--- src/rtl/conv_pkg.sv ---
// Shared defaults for the convolution datapath and helpers that size the
// adder tree (reduction depth and element count at each level).
package conv_pkg;

    localparam int DATA_WIDTH  = 16;
    localparam int FRAC_BIT    = 8;
    localparam int KERN_DIM    = 5;
    localparam int KERNEL_SIZE = KERN_DIM * KERN_DIM;

    function automatic int calc_levels(input int n);
        return (n <= 1) ? 0 : $clog2(n);
    endfunction

    // Number of elements entering reduction level lvl (level 0 sees all n).
    function automatic int level_count(input int n, input int lvl);
        int c;
        c = n;
        for (int i = 0; i < lvl; i++) c = (c + 1) / 2;
        return c;
    endfunction

endpackage

--- src/rtl/adder_level.sv ---
// One registered reduction level: adjacent pairs are summed with one bit of
// growth; an odd trailing element is sign-extended and passed through.
module adder_level #(
    parameter  int N_IN  = 2,
    parameter  int W_IN  = 16,
    localparam int N_OUT = (N_IN + 1) / 2,
    localparam int W_OUT = W_IN + 1
) (
    input  logic                   clk,
    input  logic                   rstn,
    input  logic                   ce,
    input  logic [N_IN*W_IN-1:0]   in_data,
    output logic [N_OUT*W_OUT-1:0] out_data
);

    logic [N_OUT*W_OUT-1:0] next_data;

    for (genvar j = 0; j < N_OUT; j++) begin : g_pair
        logic [W_OUT-1:0] a;
        assign a = {in_data[(2*j+1)*W_IN-1], in_data[2*j*W_IN +: W_IN]};
        if (2*j + 1 < N_IN) begin : g_add
            logic [W_OUT-1:0] b;
            assign b = {in_data[(2*j+2)*W_IN-1], in_data[(2*j+1)*W_IN +: W_IN]};
            assign next_data[j*W_OUT +: W_OUT] = a + b;
        end else begin : g_pass
            assign next_data[j*W_OUT +: W_OUT] = a;
        end
    end

    always_ff @(posedge clk or negedge rstn) begin
        if (!rstn)   out_data <= '0;
        else if (ce) out_data <= next_data;
    end

endmodule

--- src/rtl/adder_tree.sv ---
// Pipelined signed adder tree reducing one convolution window per cycle.
// Define ADDER_TREE_SAT_EN to clamp the result instead of wrapping it.
module adder_tree #(
    parameter int KERNEL_SIZE = conv_pkg::KERNEL_SIZE,
    parameter int DATA_WIDTH  = conv_pkg::DATA_WIDTH,
    parameter int FRAC_BIT    = conv_pkg::FRAC_BIT
) (
    input  logic                              clk,
    input  logic                              rstn,
    input  logic [KERNEL_SIZE*DATA_WIDTH-1:0] products,
    input  logic                              in_valid,
    input  logic                              in_last,
    output logic                              in_ready,
    output logic [DATA_WIDTH-1:0]             sum,
    output logic                              out_valid,
    output logic                              out_last,
    input  logic                              out_ready,
    output logic                              sat_flag
);

    localparam int LEVELS = conv_pkg::calc_levels(KERNEL_SIZE);
    localparam int FULL_W = DATA_WIDTH + LEVELS;

    logic              ce;
    logic [LEVELS:0]   vld_pipe;
    logic [LEVELS:0]   last_pipe;
    logic [FULL_W-1:0] full_sum;
    logic [DATA_WIDTH-1:0] sum_next;

    // Operands and result share one Q format, so no alignment shift exists.
    logic unused_frac;
    assign unused_frac = (FRAC_BIT >= 0);

    assign ce       = !out_valid || out_ready;
    assign in_ready = ce;

    for (genvar l = 0; l < LEVELS; l++) begin : g_lvl
        localparam int N_IN  = conv_pkg::level_count(KERNEL_SIZE, l);
        localparam int W_IN  = DATA_WIDTH + l;
        localparam int N_OUT = (N_IN + 1) / 2;
        logic [N_IN*W_IN-1:0]       din;
        logic [N_OUT*(W_IN+1)-1:0]  dout;
        if (l == 0) begin : g_src
            assign din = products;
        end else begin : g_src
            assign din = g_lvl[l-1].dout;
        end
        adder_level #(.N_IN(N_IN), .W_IN(W_IN)) u_level (
            .clk      (clk),
            .rstn     (rstn),
            .ce       (ce),
            .in_data  (din),
            .out_data (dout)
        );
    end

    assign full_sum = g_lvl[LEVELS-1].dout;

    // Valid and last ride alongside the data; bit LEVELS is the output register.
    always_ff @(posedge clk or negedge rstn) begin
        if (!rstn) begin
            vld_pipe  <= '0;
            last_pipe <= '0;
        end else if (ce) begin
            vld_pipe  <= {vld_pipe[LEVELS-1:0], in_valid};
            last_pipe <= {last_pipe[LEVELS-1:0], in_last};
        end
    end

    assign out_valid = vld_pipe[LEVELS];
    assign out_last  = last_pipe[LEVELS];

`ifdef ADDER_TREE_SAT_EN
    logic [LEVELS:0] top_bits;
    logic            sat_next;

    // In range only when every bit above the result sign bit repeats it.
    assign top_bits = full_sum[FULL_W-1:DATA_WIDTH-1];
    assign sat_next = !((&top_bits) || !(|top_bits));

    always_comb begin
        sum_next = full_sum[DATA_WIDTH-1:0];
        if (sat_next)
            sum_next = full_sum[FULL_W-1] ? {1'b1, {(DATA_WIDTH-1){1'b0}}}
                                          : {1'b0, {(DATA_WIDTH-1){1'b1}}};
    end

    always_ff @(posedge clk or negedge rstn) begin
        if (!rstn)   sat_flag <= 1'b0;
        else if (ce) sat_flag <= sat_next;
    end
`else
    logic unused_hi;
    assign unused_hi = ^full_sum[FULL_W-1:DATA_WIDTH];
    assign sum_next  = full_sum[DATA_WIDTH-1:0];
    assign sat_flag  = 1'b0;
`endif

    always_ff @(posedge clk or negedge rstn) begin
        if (!rstn)   sum <= '0;
        else if (ce) sum <= sum_next;
    end

endmodule

--- config.mk ---
export PLATFORM = ihp-sg13g2
export DESIGN_NAME = adder_tree
export DESIGN_NICKNAME = d
export VERILOG_FILES = /design/src/rtl/conv_pkg.sv /design/src/rtl/adder_level.sv /design/src/rtl/adder_tree.sv
export SDC_FILE = /design/constraint.sdc
export NUM_CORES = 2
export LEC_CHECK = 0
export BUFFER_PORTS_ARGS = -buffer_cell sg13g2_buf_2
export CAP_MARGIN = 20
export CORE_MARGIN = 20
export CORE_UTILIZATION = 30
export CTS_CLUSTER_DIAMETER = 80
export DETAILED_ROUTE_END_ITERATION = 10
export GPL_ROUTABILITY_DRIVEN = 0
export PLACE_DENSITY = 0.56
export SETUP_SLACK_MARGIN = 0.2
export SYNTH_ARGS = -nofsm -noshare
export SYNTH_HDL_FRONTEND = slang
export SYNTH_SLANG_ARGS = --single-unit
--- constraint.sdc ---
create_clock -name clk -period 2.3 [get_ports clk]
set_input_delay 0.23 -clock clk [delete_from_list [all_inputs] [get_ports clk]]
set_output_delay 0.23 -clock clk [all_outputs]
set_load 0.05 [all_outputs]
==> out/summary.txt <==
dpl ws -> 0.00760 ns
critical path arrival -> 2.36 ns
Fillers -> 13,812
total track usage -> 6.32%
RSZ-0062 raised after global routing -> yes
skew final -> 0.00874 ns
ANT nets after route -> 0
DRT Wirelength -> 127 mm
die width -> 501 µm
Worst Tran Pin Value -> 0.342 ns
n_taps -> 0
Logic pwr share -> 37.0%
Setup Total Neg Slack -> 0 ns
max_slew headroom -> 86.4%
Min Hold Slack -> 0.0785 ns
#FFs+latches synth -> 460
yosys warns -> 1
CP required -> 2.52 ns
number of buffers added on ports -> 423
Cell Rows -> 121
Setup violations, final -> 0
Synth Area per Inst -> 13.8 µm²
Netlist cell types -> 36
switching share of total power -> 32.1%
Sequential Power Share -> 42.0%
fin util -> 33.1%
WL/cell -> 26.5 µm
Area growth syn-to-layout -> 9.34%
Synth Cell Area -> 63,800 µm²
Inserted Diodes -> 0
failing checks -> max-fanout violations
TritonRoute pass-1 iters -> 5
largest net degree at the start of global routing -> 17
Synth Flop Type -> dfrbpq_1
status -> finished with violations
maximum buffer depth of the clock tree -> 3
Initial DRC Count -> 1,145
vias in the first global route -> 29,151
CTS H-tree lvls -> 4
Pwr Density -> 651 nW/µm²
clock group share of total power -> 21.0%
most frequent cells in the layout -> xnor2_1, nand2_1, o21ai_1, buf_2, dfrbpq_1
Leak -> 9210 nW
placed insts -> 4,568
I/O Pins -> 425
Die H -> 501 µm
fin crit share -> 92.9%
fin cells -> 4,807
FF/Latch Area -> 22,600 µm²
MaxCap Viol Count -> 0
initial core utilization -> 30.3%
DRC -> 0
Max Slew Vio Count -> 0
Max Clk Rate -> 468 MHz
CTS buffer count -> 84
Core Box Area -> 211,000 µm²
Hold Fails Final Rpt -> 0
Internal Power -> 0.0308 W
commonest non-fill, non-tap cell in the layout -> xnor2_1
DR vias/cell -> 5.97
Final #Nets -> 5,176
Skew-Pair Late Insertion Delay -> 0.34 ns
first-pass GRT wire length -> 192 mm
grt ovf -> 0
initial antenna violation count -> 1
area of the multi-input gates -> 34,900 µm²
CTS tree -> built
Syn Inst Count -> 4,622
Syn Nets -> 5,027
sw power -> 0.0146 W
CTS sink count -> 460
share of post-route cells with drive strength above 1 -> 13.9%
clk slew on worst S/H paths -> 0.02 ns
Final HPWL DP -> 103 mm
via count -> 28,684
die area -> 251,000 µm²
Hold Path Class -> input pin to flop
clock root cell -> buf_16
Crit Path Max Fanout -> 4
CP Class -> flop to flop
crit path time final -> 2.14 ns
Worst Setup Start Kind -> flop
sequential area share after synthesis -> 35.3%
Crit. End Element -> flop
max-fanout violation count -> 1
Peak VDD IR -> 16.7 mV
setup ws final -> 0.164 ns
-- power by group through the flow --
stage               sequential, W  combinational [W]  clock (W)
finish                     0.0190             0.0168    0.00954
detailed placement         0.0191             0.0159          0
global placement           0.0191             0.0158          0
floorplan                  0.0169             0.0151          0
CTS                        0.0191             0.0162    0.00965
global route               0.0195             0.0189    0.00998
-- Yosys cell counts (18+ instances only) --
| library cell | n | area (µm²) |
|---|---|---|
| buf_4 | 18 | 261 |
| and2_1 | 108 | 980 |
| nor3_1 | 103 | 934 |
| a221oi_1 | 76 | 1100 |
| a21o_1 | 68 | 864 |
| buf_1 | 659 | 4780 |
| buf_2 | 56 | 508 |
| dfrbpq_1 | 460 | 22500 |
| nand4_1 | 34 | 370 |
| nand2_1 | 478 | 3470 |
| buf_8 | 18 | 425 |
| a21oi_1 | 316 | 2870 |
| nor2b_1 | 26 | 236 |
| inv_1 | 85 | 463 |
| o21ai_1 | 467 | 4240 |
| or2_1 | 114 | 1030 |
| mux2_1 | 87 | 1580 |
| or3_1 | 37 | 470 |
| nor2_1 | 421 | 3060 |
| a22oi_1 | 33 | 358 |
| nand2b_1 | 36 | 327 |
| nor4_1 | 42 | 457 |
| xnor2_1 | 561 | 8140 |
| nand3_1 | 67 | 608 |
| xor2_1 | 167 | 2420 |
| and3_1 | 28 | 356 |
-- layout make-up --
cell class                 count  share of cell area (%)
clock buffer                 107                    6.80
clock inverter                15                   0.161
inverter                      85                   0.663
multi-input combinational   3322                    50.1
sequential                   460                    32.4
tie                            1                  0.0104
timing repair buffer         817                    9.91
-- per-stage QoR --
stage | instance area (µm²) | power, W
floorplan | 63800 | 0.0320
global placement | 63600 | 0.0348
detailed placement | 63600 | 0.0351
CTS | 68700 | 0.0449
global route | 69700 | 0.0484
finish | 69700 | 0.0454
-- critical path, stage by stage, from the launching register on --
cell	delay [ns]
dfrbpq_1	0.20
and3_1	0.10
o21ai_1	0.13
a221oi_1	0.11
buf_2	0.11
o21ai_1	0.10
nand4_1	0.19
buf_1	0.12
a221oi_1	0.20
nor3_2	0.07
a221oi_1	0.14
buf_2	0.12
nor3_2	0.05
a221oi_1	0.14
or4_1	0.13
and3_1	0.10
-- per-layer routing --
metal	routed length [µm]	global-route usage, %	up-vias
Metal2	69200	15.3	12737
Metal1	-	-	15633
Metal3	56200	10.4	312
Metal4	1750	0.0280	2
Metal5	12	0	-
-- logic make-up after synthesis --
group | synth area share, %
xor gates and xnor gates | 16.6
DFF | 35.3
buffers and inverters | 10.3
other | 0.0114
and+or+nand+nor | 20.5
AOI/OAI and AO/OA | 14.8
muxes | 2.47
-- worst paths after layout --
kind                            depth (start not counted)  slack, ns                        endpoint                     startpoint
worst max-delay path                                   15       0.16   g_lvl[1].u_level.out_data[15]  g_lvl[0].u_level.out_data[18]
worst min-delay path                                    2       0.08  g_lvl[0].u_level.out_data[206]                  products[386]
worst max register to register                         15       0.16   g_lvl[1].u_level.out_data[15]  g_lvl[0].u_level.out_data[18]
worst min register to register                          1       0.28                     vld_pipe[5]                    vld_pipe[4]
max in group asynchronous                               4       1.32    g_lvl[1].u_level.out_data[1]                           rstn
min in group asynchronous                               2       0.36  g_lvl[0].u_level.out_data[126]                           rstn
-- state kept, by name, indices dropped and copies added, names as in the netlist --
signal	cells
last_pipe	6
vld_pipe	6
g_lvl.u_level.out_data	432
sum	16
-- repair_timing --
| item | CTS | global route |
|---|---|---|
| pin swaps | 6 | 110 |
| endpoints found under the setup margin | 11 | 40 |
| hold buffers | 8 | 0 |
| endpoints found under the hold margin | 8 | 0 |
| setup buffers | 9 | 100 |
| resized for setup | 1 | 67 |
Note: power is estimated with default switching activity, not from simulation.
